===== src/rtl/shift_sequencer.sv =====
// Two-requester sequencer that loads a granted word into the shift register and drives WIDTH shifts.
// Optional SHIFT_SEQ_FIXED_PRIORITY_EN: requester 0 always wins contention and no round-robin pointer exists.
module shift_sequencer #(
   parameter int unsigned WIDTH      = 6,
   parameter int unsigned GAP_CYCLES = 0
) (
   input  logic             clk,
   input  logic             reset,
   input  logic             valid0,
   input  logic             valid1,
   input  logic [WIDTH-1:0] data0,
   input  logic [WIDTH-1:0] data1,
   output logic             ready0,
   output logic             ready1,
   input  logic             stall,
   output logic             srEnable,
   output logic             srShiftEnable,
   output logic [WIDTH-1:0] srDataIn,
   output logic             bitValid,
   output logic             grant,
   output logic             busy,
   output logic             frameDone
);

   localparam int unsigned CNT_W = (WIDTH > 1) ? $clog2(WIDTH) : 1;
   localparam int unsigned GAP_W = 4;
   localparam logic [CNT_W-1:0] BIT_LAST = CNT_W'(WIDTH - 1);
   localparam logic [GAP_W-1:0] GAP_LAST = GAP_W'((GAP_CYCLES > 0) ? GAP_CYCLES - 1 : 0);

   typedef enum logic [1:0] {
      S_IDLE,
      S_LOAD,
      S_SHIFT,
      S_GAP
   } state_t;

   state_t           state_q, state_d;
   logic [CNT_W-1:0] bit_cnt_q, bit_cnt_d;
   logic [GAP_W-1:0] gap_cnt_q, gap_cnt_d;
   logic [WIDTH-1:0] hold_q, hold_d;
   logic             grant_q, grant_d;
   logic             win;
   logic             offer;

`ifndef SHIFT_SEQ_FIXED_PRIORITY_EN
   logic rr_q, rr_d;
`endif

   // Arbitration winner: 1 selects requester 1; a lone valid requester always wins
   always_comb begin
      win = 1'b0;
`ifdef SHIFT_SEQ_FIXED_PRIORITY_EN
      win = ~valid0;
`else
      if (valid0 && valid1) win = rr_q;
      else                  win = ~valid0;
`endif
   end

   // Ready is only offered in IDLE, out of reset and unstalled
   assign offer = (state_q == S_IDLE) && reset && !stall;

   always_ff @(posedge clk or negedge reset) begin
      if (!reset) begin
         state_q   <= S_IDLE;
         bit_cnt_q <= '0;
         gap_cnt_q <= '0;
         hold_q    <= '0;
         grant_q   <= 1'b0;
`ifndef SHIFT_SEQ_FIXED_PRIORITY_EN
         rr_q      <= 1'b0;
`endif
      end else begin
         state_q   <= state_d;
         bit_cnt_q <= bit_cnt_d;
         gap_cnt_q <= gap_cnt_d;
         hold_q    <= hold_d;
         grant_q   <= grant_d;
`ifndef SHIFT_SEQ_FIXED_PRIORITY_EN
         rr_q      <= rr_d;
`endif
      end
   end

   always_comb begin
      state_d       = state_q;
      bit_cnt_d     = bit_cnt_q;
      gap_cnt_d     = gap_cnt_q;
      hold_d        = hold_q;
      grant_d       = grant_q;
`ifndef SHIFT_SEQ_FIXED_PRIORITY_EN
      rr_d          = rr_q;
`endif
      ready0        = offer && valid0 && !win;
      ready1        = offer && valid1 && win;
      srEnable      = 1'b0;
      srShiftEnable = 1'b0;
      bitValid      = 1'b0;
      frameDone     = 1'b0;
      srDataIn      = hold_q;
      busy          = (state_q != S_IDLE);
      grant         = grant_q;

      case (state_q)
         S_IDLE: begin
            if (ready0 || ready1) begin
               hold_d  = win ? data1 : data0;
               grant_d = win;
`ifndef SHIFT_SEQ_FIXED_PRIORITY_EN
               rr_d    = ~win;
`endif
               state_d = S_LOAD;
            end
         end
         S_LOAD: begin
            if (!stall) begin
               srEnable  = 1'b1;
               bit_cnt_d = '0;
               state_d   = S_SHIFT;
            end
         end
         S_SHIFT: begin
            if (!stall) begin
               srEnable      = 1'b1;
               srShiftEnable = 1'b1;
               bitValid      = 1'b1;
               if (bit_cnt_q == BIT_LAST) begin
                  frameDone = 1'b1;
                  gap_cnt_d = '0;
                  state_d   = (GAP_CYCLES > 0) ? S_GAP : S_IDLE;
               end else begin
                  bit_cnt_d = bit_cnt_q + CNT_W'(1);
               end
            end
         end
         S_GAP: begin
            // Gap is deliberately not frozen by stall
            if (gap_cnt_q == GAP_LAST) state_d = S_IDLE;
            else                       gap_cnt_d = gap_cnt_q + GAP_W'(1);
         end
         default: state_d = S_IDLE;
      endcase
   end

endmodule


===== config.mk =====
export PLATFORM = asap7
export DESIGN_NAME = shift_sequencer
export DESIGN_NICKNAME = d
export VERILOG_FILES = /design/src/rtl/shift_sequencer.sv
export SDC_FILE = /design/constraint.sdc
export NUM_CORES = 1
export LEC_CHECK = 0
export BUFFER_PORTS_ARGS = -buffer_cell BUFx2_ASAP7_75t_R
export CAP_MARGIN = 30
export CELL_PAD_IN_SITES_DETAIL_PLACEMENT = 1
export CELL_PAD_IN_SITES_GLOBAL_PLACEMENT = 2
export CORE_MARGIN = 0.5
export CORE_UTILIZATION = 30
export CORNER = TC
export CTS_CLUSTER_SIZE = 28
export DETAILED_ROUTE_END_ITERATION = 16
export GPL_TIMING_DRIVEN = 0
export PLACE_DENSITY_LB_ADDON = 0.1
export SYNTH_ARGS = -nofsm -noshare
export SYNTH_HDL_FRONTEND = slang
export SYNTH_SLANG_ARGS = --single-unit

===== constraint.sdc =====
# times in ps, capacitances in fF
create_clock -name clk -period 250 [get_ports clk]
set_clock_uncertainty 20 [all_clocks]
set_input_delay 12.5 -clock clk [delete_from_list [all_inputs] [get_ports clk]]
set_output_delay 12.5 -clock clk [all_outputs]
set_load 2 [all_outputs]

===== asap7_excerpts/config.mk =====
# From asap7/config.mk (excerpt)
# The design's config.mk overrides what is set with ?=.
export DONT_USE_CELLS          = *x1p*_ASAP7* *xp*_ASAP7*
export DONT_USE_CELLS          += SDF* ICG*
export IO_PLACER_H             ?= M4
export IO_PLACER_V             ?= M5
export MIN_ROUTING_LAYER       ?= M2
export MIN_CLK_ROUTING_LAYER   ?= M4
export MAX_ROUTING_LAYER       ?= M7

===== asap7_excerpts/tech.lef =====
# From asap7/lef/asap7_tech_1x_201209.lef (excerpt)
LAYER M1
  TYPE ROUTING ;
  DIRECTION VERTICAL ;
  PITCH 0.036 ;
  WIDTH 0.018 ;
END M1
LAYER M2
  TYPE ROUTING ;
  DIRECTION HORIZONTAL ;
  WIDTH 0.018 ;
  PITCH 0.045 0.036 ;
END M2
LAYER M3
  TYPE ROUTING ;
  DIRECTION VERTICAL ;
  PITCH 0.036 ;
  WIDTH 0.018 ;
END M3
LAYER M4
  TYPE ROUTING ;
  DIRECTION HORIZONTAL ;
  PITCH 0.048 ;
  WIDTH 0.024 ;
END M4
LAYER M5
  TYPE ROUTING ;
  DIRECTION VERTICAL ;
  PITCH 0.048 ;
  WIDTH 0.024 ;
END M5
LAYER M6
  TYPE ROUTING ;
  DIRECTION HORIZONTAL ;
  PITCH 0.064 ;
  WIDTH 0.032 ;
END M6
LAYER M7
  TYPE ROUTING ;
  DIRECTION VERTICAL ;
  PITCH 0.064 ;
  WIDTH 0.032 ;
  TYPE ROUTING ;
  DIRECTION VERTICAL ;
END M7
# From asap7/lef/asap7sc7p5t_28_R_1x_220121a.lef (excerpt)
SITE asap7sc7p5t
  CLASS CORE ;
  SIZE 0.054 BY 0.270 ;
END asap7sc7p5t

===== asap7_excerpts/setRC.tcl =====
# From asap7/setRC.tcl (excerpt)
# kohm/um and fF/um, for estimates until the routed wires are extracted.
set_layer_rc -layer M2 -resistance 4.62311E-02 -capacitance 1.84542E-01
set_layer_rc -layer M3 -resistance 3.63251E-02 -capacitance 1.53955E-01
set_layer_rc -layer M4 -resistance 2.03083E-02 -capacitance 1.89434E-01
set_layer_rc -layer M5 -resistance 1.93005E-02 -capacitance 1.71593E-01
set_layer_rc -layer M6 -resistance 1.18619E-02 -capacitance 1.76146E-01
set_layer_rc -layer M7 -resistance 1.25311E-02 -capacitance 1.47030E-01
set_wire_rc -signal -resistance 3.23151E-02 -capacitance 1.73323E-01
set_wire_rc -clock -resistance 5.13971E-02 -capacitance 1.44549E-01

===== asap7_excerpts/cells.lib =====
/* An excerpt, not the whole library; the values are those that the flow read. Cells: for some kinds
   of gate, the type with the most total area after synthesis (run 1). It also covers part of the
   worst setup path after synthesis (run 1). Some of that path's arcs have their delay table, with
   only the index points near the path's slews and loads. The other tables are samples, cut to their
   first index points. All files have the units and conditions of the first. Other cells, attributes
   and tables are omitted. */
/* asap7/lib/NLDM/asap7sc7p5t_AO_RVT_TT_nldm_211120.lib.gz */
library (asap7sc7p5t_AO_RVT_TT_nldm_211120) {
  delay_model : table_lookup;
  capacitive_load_unit (1,ff);
  leakage_power_unit : "1pW";
  time_unit : "1ps";
  voltage_unit : "1V";
  input_threshold_pct_fall : 50;
  input_threshold_pct_rise : 50;
  nom_temperature : 25;
  nom_voltage : 0.7;
  output_threshold_pct_fall : 50;
  output_threshold_pct_rise : 50;
  slew_lower_threshold_pct_fall : 10;
  slew_lower_threshold_pct_rise : 10;
  slew_upper_threshold_pct_fall : 90;
  slew_upper_threshold_pct_rise : 90;
  operating_conditions (PVT_0P7V_25C) {
    process : 1;
    temperature : 25;
    voltage : 0.7;
  }
  cell (AO21x1_ASAP7_75t_R) {
    area : 0.08748;
    leakage_power () {
      value : 121.333;
    }
    pin (Y) {
      direction : output;
      function : "(A1 * A2) + (B)";
    }
    pin (A1) {
      direction : input;
      capacitance : 0.556025;
      rise_capacitance : 0.556025;
      fall_capacitance : 0.547479;
    }
    pin (A2) {
      direction : input;
      capacitance : 0.57002;
      rise_capacitance : 0.57002;
      fall_capacitance : 0.56961;
    }
    pin (B) {
      direction : input;
      capacitance : 0.570737;
      rise_capacitance : 0.56451;
      fall_capacitance : 0.570737;
    }
  }
}
/* asap7/lib/NLDM/asap7sc7p5t_INVBUF_RVT_TT_nldm_220122.lib.gz */
library (asap7sc7p5t_INVBUF_RVT_TT_nldm_211120) {
  lu_table_template (delay_template_7x7_x1) {
    variable_1 : input_net_transition;
    variable_2 : total_output_net_capacitance;
  }
  cell (BUFx6f_ASAP7_75t_R) {
    area : 0.1458;
    pin (Y) {
      direction : output;
      function : "A";
      timing () {
        related_pin : "A";
        timing_sense : positive_unate;
        timing_type : combinational;
        cell_fall (delay_template_7x7_x1) {
          index_1 ("20, 40, 80, 160");
          index_2 ("5.76, 11.52");
          values ( \
            "23.4789, 27.2467", \
            "29.6023, 33.501", \
            "38.1133, 42.1747", \
            "49.6562, 54.0969" \
          );
        }
      }
    }
    pin (A) {
      direction : input;
      capacitance : 1.20287;
      rise_capacitance : 1.20169;
      fall_capacitance : 1.20287;
    }
  }
  cell (INVx1_ASAP7_75t_R) {
    area : 0.04374;
    leakage_power () {
      value : 51.1588;
    }
    pin (Y) {
      direction : output;
      function : "!A";
    }
    pin (A) {
      direction : input;
      capacitance : 0.619928;
      rise_capacitance : 0.619928;
      fall_capacitance : 0.619647;
    }
  }
}
/* asap7/lib/NLDM/asap7sc7p5t_OA_RVT_TT_nldm_211120.lib.gz */
library (asap7sc7p5t_OA_RVT_TT_nldm_211120) {
  cell (OA21x2_ASAP7_75t_R) {
    area : 0.10206;
    leakage_power () {
      value : 177.822;
    }
    pin (Y) {
      direction : output;
      function : "(A1 * B) + (A2 * B)";
    }
    pin (A1) {
      direction : input;
      capacitance : 0.554684;
      rise_capacitance : 0.547145;
      fall_capacitance : 0.554684;
    }
    pin (A2) {
      direction : input;
      capacitance : 0.584891;
      rise_capacitance : 0.583924;
      fall_capacitance : 0.584891;
    }
    pin (B) {
      direction : input;
      capacitance : 0.572654;
      rise_capacitance : 0.572654;
      fall_capacitance : 0.565111;
    }
  }
}
/* asap7/lib/NLDM/asap7sc7p5t_SEQ_RVT_TT_nldm_220123.lib */
library (asap7sc7p5t_SEQ_RVT_TT_nldm_220123) {
  lu_table_template (delay_template_7x7) {
    variable_1 : input_net_transition;
    variable_2 : total_output_net_capacitance;
  }
  power_lut_template (passive_power_template_7x1) {
    variable_1 : input_transition_time;
  }
  cell (DFFASRHQNx1_ASAP7_75t_R) {
    area : 0.37908;
    leakage_power () {
      value : 288.555;
    }
    pin (QN) {
      direction : output;
      function : "IQN";
      timing () {
        related_pin : "CLK";
        timing_sense : non_unate;
        timing_type : rising_edge;
        cell_fall (delay_template_7x7) {
          index_1 ("5, 10");
          index_2 ("1.44, 2.88, 5.76");
          values ( \
            "58.133, 67.2161, 80.6453", \
            "59.8579, 68.9454, 82.3745" \
          );
        }
      }
    }
    pin (CLK) {
      direction : input;
      capacitance : 0.462899;
      rise_capacitance : 0.462899;
      fall_capacitance : 0.461096;
      internal_power () {
        when : "(!D * !RESETN * !SETN * !QN)";
        rise_power (passive_power_template_7x1) {
          index_1 ("5, 10");
          values ( \
            "0.267014, 0.264108" \
          );
        }
      }
    }
    pin (D) {
      direction : input;
      capacitance : 0.561679;
      rise_capacitance : 0.561679;
      fall_capacitance : 0.558755;
    }
    pin (RESETN) {
      direction : input;
      capacitance : 0.73979;
      rise_capacitance : 0.73979;
      fall_capacitance : 0.737324;
    }
    pin (SETN) {
      direction : input;
      capacitance : 1.07945;
      rise_capacitance : 1.07724;
      fall_capacitance : 1.07945;
    }
    ff (IQN,IQNN) {
      clear : "!SETN";
      clocked_on : "CLK";
      next_state : "!D";
      preset : "!RESETN";
    }
  }
}
/* asap7/lib/NLDM/asap7sc7p5t_SIMPLE_RVT_TT_nldm_211120.lib.gz */
library (asap7sc7p5t_SIMPLE_RVT_TT_nldm_211120) {
  lu_table_template (delay_template_7x7_x1) {
    variable_1 : input_net_transition;
    variable_2 : total_output_net_capacitance;
  }
  cell (AND2x2_ASAP7_75t_R) {
    area : 0.08748;
    pin (Y) {
      direction : output;
      function : "(A * B)";
      timing () {
        related_pin : "B";
        timing_sense : positive_unate;
        timing_type : combinational;
        cell_rise (delay_template_7x7_x1) {
          index_1 ("5, 10");
          index_2 ("1.44, 2.88");
          values ( \
            "19.3874, 22.9997", \
            "21.042, 24.6474" \
          );
        }
      }
    }
    pin (A) {
      direction : input;
      capacitance : 0.483326;
      rise_capacitance : 0.483326;
      fall_capacitance : 0.470103;
    }
    pin (B) {
      direction : input;
      capacitance : 0.526322;
      rise_capacitance : 0.526025;
      fall_capacitance : 0.526322;
    }
  }
  cell (OR3x1_ASAP7_75t_R) {
    area : 0.08748;
    pin (Y) {
      direction : output;
      function : "(A) + (B) + (C)";
      timing () {
        related_pin : "B";
        timing_sense : positive_unate;
        timing_type : combinational;
        cell_fall (delay_template_7x7_x1) {
          index_1 ("10, 20");
          index_2 ("0.72, 1.44, 2.88");
          values ( \
            "28.5706, 32.1562, 38.094", \
            "30.9661, 34.5532, 40.4876" \
          );
        }
      }
    }
    pin (A) {
      direction : input;
      capacitance : 0.591509;
      rise_capacitance : 0.591509;
      fall_capacitance : 0.589412;
    }
    pin (B) {
      direction : input;
      capacitance : 0.553062;
      rise_capacitance : 0.541743;
      fall_capacitance : 0.553062;
    }
    pin (C) {
      direction : input;
      capacitance : 0.553348;
      rise_capacitance : 0.540973;
      fall_capacitance : 0.553348;
    }
  }
}

# Cells and area after synthesis (run 1), for the excerpt's cell types
[synth_cell_usage] cell_type="DFFASRHQNx1" n=17 total_area_um2=6.444
[synth_cell_usage] cell_type="AO21x1" n=11 total_area_um2=0.962
[synth_cell_usage] cell_type="INVx1" n=19 total_area_um2=0.831
[synth_cell_usage] cell_type="OA21x2" n=6 total_area_um2=0.612
[synth_cell_usage] cell_type="BUFx6f" n=4 total_area_um2=0.583
[synth_cell_usage] cell_type="OR3x1" n=5 total_area_um2=0.437
[synth_cell_usage] cell_type="AND2x2" n=4 total_area_um2=0.350
[synth_cell_usage] cell_type="types not in the excerpt (24)" n=48 total_area_um2=5.234
[synth_cell_usage] cell_type="all cells" n=114 total_area_um2=15.455

# Worst setup path after synthesis (run 1), arc by arc
# Ideal clock, no wire load.
[synth_launch] path_kind="reg2reg" launch_clk_at_ps=0.0
[synth_path_arcs] cell_type="DFFASRHQNx1" arc="CLK->QN" edge_in_out="rise->fall" input_slew_ps=0.0 output_load_fF=3.78 arc_delay_ps=69.7
[synth_path_arcs] cell_type="BUFx6f" arc="A->Y" edge_in_out="fall->fall" input_slew_ps=43.9 output_load_fF=6.52 arc_delay_ps=30.9
[synth_path_arcs] cell_type="OR3x1" arc="B->Y" edge_in_out="fall->fall" input_slew_ps=13.3 output_load_fF=2.66 arc_delay_ps=38.0
[synth_path_arcs] cell_type="OR3x1" arc="C->Y" edge_in_out="fall->fall" input_slew_ps=24.9 output_load_fF=1.51 arc_delay_ps=35.9
[synth_path_arcs] cell_type="XOR2x2" arc="B->Y" edge_in_out="fall->rise" input_slew_ps=17.9 output_load_fF=0.53 arc_delay_ps=34.6
[synth_path_arcs] cell_type="AND2x2" arc="B->Y" edge_in_out="rise->rise" input_slew_ps=8.9 output_load_fF=0.56 arc_delay_ps=18.5
[synth_path_end] t_arrival_ps=227.7 t_required_ps=211.2 setup_slack_ps=-16.4

==> flow_summary_export.csv, run 1 <==
group,metric,value,unit
outcome,status,"finished, violations left",
outcome,violations,"setup timing",
final_layout,stdcell_count,264,
worst_setup_path,crit-reg2reg-launch,"state_q[0]",
sta,min_period,270,ps
worst_setup_path,rr_endpoint,"gap_cnt_q[3]",
synth,avgSynthCellArea,0.136,um2
global_routing,grt_pass1_wl,654,um
sta,relSlewSlack,0.754,
worst_setup_path,path_depth,4,
sta,fmax,3.70,GHz
synth,netlist_area,15.5,um2
synth,synth_commonest_cells,"INVx1 (19), DFFASRHQNx1 (17), AO21x1 (11)",
worst_setup_path,required,218,ps
worst_setup_path,r2r_cells,6,
routing,antenna_left,0,
die,rows,26,
clocking,cts_htree_levels,1,
synth,ys_seq_area_frac,0.417,
place,dp.cells,211,
sta,rsz0062_at_grt,"true",
final_layout,layout-drive-gt1-share,0.552,
clocking,root_buffer,"BUFx2",
synth,synthArstFlopShare,1.00,
die,coreArea,50.0,um2
routing,dr.pass1.iters,2,
die,die_area,66.9,um2
clocking,clk_latency,46,ps
final_layout,n_antenna_cell,0,
sta,fin_ws,-20.0,ps
global_routing,grt_pass1_vias,1422,
worst_setup_path,critPathLaunchType,"flop",
die,ios,31,
worst_setup_path,cp_cell_sequence,"OR2x2, OR5x1, INVx1, BUFx3",
routing,drt_wl_total,417,um
sta,worst_slew_pin_slew,78.7,ps
pwr,irDropWorstVdd,0.00299,V
place,place.gp.congestion,0.508,
synth,ys_types,31,
routing,drc,0,
global_routing,grt_usage,0.0789,
die,dieWidth,8.18,um
routing,avgViaCountPerCell,5.48,
global_routing,grt-ovfl-total,0,
final_layout,syn_to_final_growth,62.3,%
pwr,p_per_area,18600,nW/um2
clocking,clk_pin_slew_worst_paths,34,ps
worst_setup_path,crit_slowest_cell,"DFFASRHQNx1",
clocking,cts_buffer_depth,2,
die,die_h,8.18,um
clocking,cts_tree,"built",
clocking,cts_made_buffers,3,
sta,whs,2.51,ps
worst_setup_path,path_class,"reg2out",
place,place_hpwl,239,um
synth,synth_area_leaders,"DFFASRHQNx1 (42%), AO21x1 (6.2%), INVx1 (5.4%)",
sta,post-route-period-util,1.08,
global_routing,grt_max_degree,18,
worst_hold_path,min_path_type,"in2async",
synth,ys_ff_latch,17,
synth,yosysTopAreaCellShare,0.417,
worst_setup_path,crit_fanout,3,
routing,first_iter_violations,44,
place,numPortBuffers,29,
routing,vias,1448,
clocking,clock_sinks,17,
synth,yosysMostFrequentCell,"INVx1",
sta,hold_violations,0,
routing,wl_per_cell,1.58,um
worst_setup_path,arrival,238,ps
sta,slew_violations,0,
worst_setup_path,critPathBufInv,2,
flow_run,max_cap_viol_count,0,
pwr,p_leak,21.6,nW
synth,synth_cells,114,
synth,ys.flop_type,"DFFASRHQNx1",
synth,synth-warning-count,1,
final_layout,fin_nets,230,
worst_setup_path,cp_top_family,"simple AND/OR/NAND/NOR gates",
worst_setup_path,cpPeakStageDelay,74,ps
synth,synth_top_area_cell,"DFFASRHQNx1",
worst_setup_path,cp-end-kind,"primary output",
die,initial_core_util,0.309,
worst_setup_path,r2r_slack,-17,ps
sta,setup_viol,12,
-- flip-flops by register name, indices dropped and copies added, names as in the netlist --
register and flops:
srDataIn 6, gap_cnt_q 4, bit_cnt_q 3, state_q 2, grant 1, rr_q 1
-- report_power, final --
group          switching [mW]  internal, mW
logic                   0.112         0.151
clock network          0.0283        0.0291
registers              0.0333         0.114
-- repair_timing --
action                                 CTS  global route
gates resized for setup                 22            11
setup buffers                           16             6
setup endpoints to repair               13            16
pin swaps                                8             7
hold buffers                            29             1
cloned                                   1             0
endpoints found under the hold margin   30             1
-- routing by layer --
| metal | vias up | routed length (um) | global-route usage |
|---|---|---|---|
| M4 | 25 | 28 | 0.0230 |
| M2 | 790 | 156 | 0.171 |
| M6 | 0 | 0 | 0 |
| M3 | 66 | 210 | 0.160 |
| M5 | 0 | 21 | 0.0312 |
| M1 | 567 | - | - |
| M7 | - | 0 | 0 |
-- final cells by class --
cell class              count  area [um2]
clock buffers               4       0.423
fillers                   372        25.0
flip-flops and latches     17        6.44
well taps                  52        1.52
repair buffers             80        6.71
inverters                  20       0.977
multi-input cells          69        7.60
plain buffers               5       0.671
tie cells                  17       0.744
-- through the flow --
step / setup TNS [ps] / util / worst slack (ps) / total power, mW / instance area [um2]
finish: -141 / 0.501 / -20.0 / 0.468 / 25.1
global route: -246 / 0.501 / -30.5 / 0.485 / 25.1
CTS: -147 / 0.485 / -23.3 / 0.446 / 24.3
floorplan: -14.0 / - / -14.0 / 0.287 / 16.2
detailed placement: -65.4 / 0.395 / -23.9 / 0.334 / 19.8
global placement: -57.9 / 0.395 / -22.4 / 0.334 / 19.8
-- cells by family (layout without fill, tap and decap cells) --
group | count (synthesis) | count (layout) | share of synthesized area
AOI/OAI and AO/OA | 36 | 36 | 0.257
xor gates and xnor gates | 1 | 1 | 0.0104
buffers and inverters | 27 | 109 | 0.115
DFF | 17 | 17 | 0.417
other | 1 | 17 | 0.00283
and+or+nand+nor | 32 | 32 | 0.198
-- worst reg2reg max path: stages, from the launching register on --
cell         delay (ps)
DFFASRHQNx1          71
BUFx6f               28
BUFx6f               18
OR3x1                30
OR3x1                35
XOR2x2               35
AND2x2               19
-- worst max path at each step --
| stage | endpoint | from |
|---|---|---|
| floorplan | gap_cnt_q[3] | state_q[0] |
| global placement | gap_cnt_q[3] | state_q[0] |
| detailed placement | gap_cnt_q[3] | state_q[0] |
| CTS | ready0 | state_q[0] |
| global route | frameDone | state_q[0] |
| finish | frameDone | state_q[1] |
-- layout by cell type (no fill, tap or decap), types with 3 or more instances in the layout --
cell type    instances
BUFx2               55
BUFx3               21
INVx1               17
DFFASRHQNx1         17
TIEHIx1             17
BUFx6f              12
AO21x1              11
OA21x2               6
AND3x1               5
OR3x1                5
NAND2x2              4
OA211x2              4
OAI21x1              3
AND2x4               3
AO21x2               3
AND4x1               3
OAI22x1              3
AOI22x1              3
No activity file was read; power rests on OpenSTA's default activity.
==> inputs of run 2 (changes only) <==
--- a/config.mk
+++ b/config.mk
@@ -16,6 +16,7 @@
 export DETAILED_ROUTE_END_ITERATION = 16
 export GPL_TIMING_DRIVEN = 0
 export PLACE_DENSITY_LB_ADDON = 0.1
+export SKIP_CTS_REPAIR_TIMING = 1
 export SYNTH_ARGS = -nofsm -noshare
 export SYNTH_HDL_FRONTEND = slang
 export SYNTH_SLANG_ARGS = --single-unit
==> flow_summary_export.csv, run 2 (synthesized netlist as in run 1, its figures left out) <==
group,metric,value,unit
die,die_area,66.9,um2
place,place.gp.congestion,0.508,
clocking,root_buffer,"BUFx2",
global_routing,grt_usage,0.0624,
final_layout,largest_register_ffs,6,
final_layout,finish.utilization,0.483,
worst_setup_path,cp-end-kind,"flop",
place,pre_cts_ws,-23.9,ps
final_layout,layout_common_cells,"BUFx2 (57), BUFx3 (21), INVx1 (18)",
sta,hold_violations,0,
sta,min_period,285,ps
global_routing,grt_pass1_wl,529,um
place,dp.cells,211,
routing,wl_m2,149,um
routing,avgViaCountPerCell,5.32,
outcome,violations,"setup timing",
sta,fin_ws,-34.8,ps
clocking,clock_sinks,17,
global_routing,grt_max_degree,20,
final_layout,nFillCells,375,
routing,vias,1388,
final_layout,stdcell_count,261,
global_routing,grt-ovfl-total,0,
final_layout,layout_commonest_cell,"BUFx2",
routing,wl_per_cell,1.46,um
sta,post-route-period-util,1.14,
outcome,status,"finished, violations left",
place,place_hpwl,239,um
worst_setup_path,crit_fanout,5,
die,coreArea,50.0,um2
die,die_h,8.18,um
routing,antenna_left,0,
sta,setup_viol,9,
routing,drc,0,
clocking,clk_latency,46,ps
die,ios,31,
routing,first_iter_violations,17,
sta,relSlewSlack,0.757,
place,place_area,19.8,um2
routing,dr_wl_m4,20,um
clocking,cts_made_buffers,3,
worst_setup_path,required,264,ps
clocking,cts_tree,"built",
clocking,clk_pin_slew_worst_paths,33,ps
clocking,cts_htree_levels,1,
worst_setup_path,arrival,299,ps
routing,drt_wl_total,380,um
sta,fin_setup_tns,-134,ps
final_layout,layout-drive-gt1-share,0.522,
sta,fmax,3.51,GHz
pwr,p_per_area,18000,nW/um2
global_routing,grt_pass1_vias,1218,
place,numPortBuffers,29,
routing,dr_wl_m3,189,um
clocking,cts_buffer_depth,2,
sta,slew_violations,0,
pwr,p_leak,20.0,nW
final_layout,syn_to_final_growth,56.3,%
final_layout,fin_nets,227,
worst_hold_path,min_path_type,"in2async",
final_layout,n_antenna_cell,0,
die,initial_core_util,0.309,
worst_setup_path,critPathLaunchType,"flop",
worst_setup_path,path_class,"reg2reg",
sta,worst_slew_pin_slew,77.7,ps
pwr,irDropWorstVdd,0.00311,V
final_layout,final_cell_area,24.2,um2
sta,rsz0062_at_grt,"true",
die,dieWidth,8.18,um
routing,dr.pass1.iters,2,
flow_run,max_cap_viol_count,0,
die,rows,26,
[run 2: layer usage]
layer  global-route usage  up-vias  share of wire
M1                      -      561              -
M6                      0        0              0
M2                  0.139      740           0.39
M7                      0        -              0
M4                 0.0224       24          0.053
M3                  0.117       63           0.50
M5                 0.0273        0          0.055
[run 2: report_power, final]
group / internal (mW) / total [mW] / switching, mW / leakage (nW)
sequential: 0.114 / 0.145 / 0.0309 / 2.91
clock: 0.0291 / 0.0569 / 0.0278 / 0.512
combinational: 0.129 / 0.232 / 0.103 / 16.6
total: 0.272 / 0.434 / 0.162 / 20.0
[run 2: layout make-up]
class	count	area, um2	share of cell area
multi-input combinational	69	7.30	0.302
sequential	17	6.44	0.267
timing repair buffer	77	6.11	0.253
tap	52	1.52	0.0628
inverter	20	0.962	0.0398
tie	17	0.744	0.0308
buffer	5	0.656	0.0272
clock buffer	4	0.423	0.0175
[run 2: final timing paths]
path	start	to	cells after the start	slack [ps]
min in group clk	valid0	grant	4	5
worst min register to register	srDataIn[4]	srDataIn[4]	1	36
worst max register to register	state_q[0]	gap_cnt_q[3]	6	-35
max in group asynchronous	reset	gap_cnt_q[0]	4	183
worst max-delay path	state_q[0]	gap_cnt_q[3]	6	-35
worst min-delay path	reset	bit_cnt_q[2]	4	2
[run 2: worst max-delay path: stages (launching register included)]
cell and delay [ps]:
DFFASRHQNx1 74, BUFx6f 27, BUFx4f 21, OR3x1 38, OR3x1 37, XOR2x2 35
AND2x2 19
[run 2: stage by stage]
stage	hold WS [ps]	total power, mW
floorplan	-28.7	0.287
CTS	-49.0	0.391
finish	1.85	0.434
global route	4.00	0.451
global placement	7.74	0.334
detailed placement	7.42	0.334
==> inputs of run 3 (changes only) <==
--- a/config.mk
+++ b/config.mk
@@ -15,7 +15,7 @@
 export CTS_CLUSTER_SIZE = 28
 export DETAILED_ROUTE_END_ITERATION = 16
 export GPL_TIMING_DRIVEN = 0
-export PLACE_DENSITY_LB_ADDON = 0.1
+export PLACE_DENSITY = 0.73
 export SKIP_CTS_REPAIR_TIMING = 1
 export SYNTH_ARGS = -nofsm -noshare
 export SYNTH_HDL_FRONTEND = slang
==> flow_summary_export.csv, run 3 (synthesized netlist as in run 1, its figures left out) <==
group,metric,value,unit
worst_setup_path,cp-end-kind,"flop",
worst_setup_path,path_depth,6,
routing,first_iter_violations,41,
die,die_h,8.18,um
place,place.gp.congestion,0.497,
pwr,p_leak,18.8,nW
pwr,fin_total_pwr,0.421,mW
sta,min_period,273,ps
global_routing,grt_pass1_wl,496,um
pwr,p_per_area,17900,nW/um2
worst_setup_path,cp_top_family,"simple AND/OR/NAND/NOR gates",
worst_setup_path,cpPeakStageDelay,73,ps
worst_hold_path,hold_end,"grant",
worst_setup_path,cp_cell_sequence,"BUFx6f, BUFx6f, OR3x1, OR3x1, XOR2x2, AND2x2",
die,ios,31,
worst_setup_path,r2r_cells,6,
routing,vias,1388,
final_layout,nFillCells,376,
global_routing,grt_pass1_vias,1200,
worst_setup_path,path_class,"reg2reg",
worst_setup_path,crit_slowest_cell,"DFFASRHQNx1",
place,numPortBuffers,29,
clocking,cts_buffer_depth,2,
sta,fmax,3.66,GHz
flow_run,max_cap_viol_count,0,
worst_setup_path,rr_endpoint,"gap_cnt_q[3]",
routing,dr.pass1.iters,2,
worst_setup_path,r2r_slack,-23,ps
clocking,clk_pin_slew_worst_paths,29,ps
final_layout,largest_register_ffs,6,
die,initial_core_util,0.309,
worst_setup_path,arrival,285,ps
sta,worst_slew_pin_slew,78.0,ps
worst_setup_path,critPathBufInv,2,
final_layout,finish.utilization,0.470,
global_routing,grt_usage,0.0584,
sta,setup_viol,8,
sta,fin_setup_tns,-76.3,ps
routing,avgViaCountPerCell,5.42,
routing,wl_m2,139,um
sta,slew_violations,0,
final_layout,syn_to_final_growth,52.2,%
sta,fin_ws,-23.2,ps
routing,wl_per_cell,1.43,um
sta,rsz0062_at_grt,"true",
global_routing,grt-ovfl-total,0,
clocking,cts_tree,"built",
clocking,clock_sinks,17,
sta,hold_violations,0,
final_layout,layout_common_cells,"BUFx2 (57), BUFx3 (19), INVx1 (18)",
final_layout,n_antenna_cell,0,
worst_setup_path,crit_fanout,6,
worst_hold_path,min_path_type,"in2reg",
die,rows,26,
place,place_hpwl,240,um
sta,post-route-period-util,1.09,
clocking,cts_made_buffers,3,
routing,dr_wl_m3,183,um
pwr,irDropWorstVdd,0.00336,V
outcome,violations,"setup timing",
routing,drc,0,
die,die_area,66.9,um2
place,pre_cts_ws,-21.4,ps
clocking,root_buffer,"BUFx2",
sta,whs,1.76,ps
worst_setup_path,required,262,ps
routing,drt_wl_total,366,um
worst_setup_path,crit-reg2reg-launch,"state_q[0]",
outcome,status,"finished, violations left",
die,dieWidth,8.18,um
worst_hold_path,whs_path_depth,4,
clocking,clk_latency,46,ps
sta,relSlewSlack,0.756,
worst_hold_path,hold_path_startpoint,"valid0",
routing,dr_wl_m4,21,um
final_layout,layout_commonest_cell,"BUFx2",
final_layout,layout-drive-gt1-share,0.520,
final_layout,fin_nets,222,
clocking,cts_htree_levels,1,
routing,antenna_left,0,
worst_setup_path,critPathLaunchType,"flop",
die,coreArea,50.0,um2
global_routing,grt_max_degree,20,
-- run 3: cell types whose count changed in the layout (fill, tap and decap cells not counted), sizes merged --
cell,delta
BUF,-5
-- run 3: area by class of cell --
cell class / count / area [um2] / area share
multi-input combinational: 69 / 7.30 / 0.311
tap: 52 / 1.52 / 0.0645
tie: 17 / 0.744 / 0.0316
buffer: 5 / 0.656 / 0.0279
sequential: 17 / 6.44 / 0.274
timing repair buffer: 72 / 5.60 / 0.238
clock buffer: 4 / 0.292 / 0.0124
inverter: 20 / 0.962 / 0.0409
-- run 3: worst register-to-register path, delay by kind of cell (launching register included) --
| kind | cells | stage delay [ps] |
|---|---|---|
| simple gates | 3 | 85 |
| buf+inv | 2 | 48 |
| flops | 1 | 73 |
| xor+xnor | 1 | 35 |
-- run 3: metal layers --
layer,track usage,part of all wire,up-vias
M7,0,0,-
M6,0,0,0
M5,0.0312,0.057,0
M4,0.0180,0.057,29
M3,0.117,0.50,64
M2,0.120,0.38,744
M1,-,-,551
-- run 3: power breakdown --
part	total, mW	switching, mW	internal (mW)
Clock	0.0426	0.0262	0.0163
Sequential	0.148	0.0332	0.114
Combinational	0.231	0.104	0.127
Total	0.421	0.163	0.258
-- run 3: worst max path at each step --
stage,from,endpoint
after floorplan,state_q[0],gap_cnt_q[3]
after global placement,state_q[0],gap_cnt_q[3]
after detailed placement,state_q[0],gap_cnt_q[3]
after CTS,state_q[0],frameDone
after global routing,state_q[0],gap_cnt_q[3]
final,state_q[0],gap_cnt_q[3]
-- run 3: per-stage QoR --
| stage | std cells | area, um2 |
|---|---|---|
| floorplan | 130 | 16.2 |
| global placement | 211 | 19.8 |
| detailed placement | 211 | 19.8 |
| CTS | 215 | 20.1 |
| global route | 256 | 23.5 |
| finish | 256 | 23.5 |
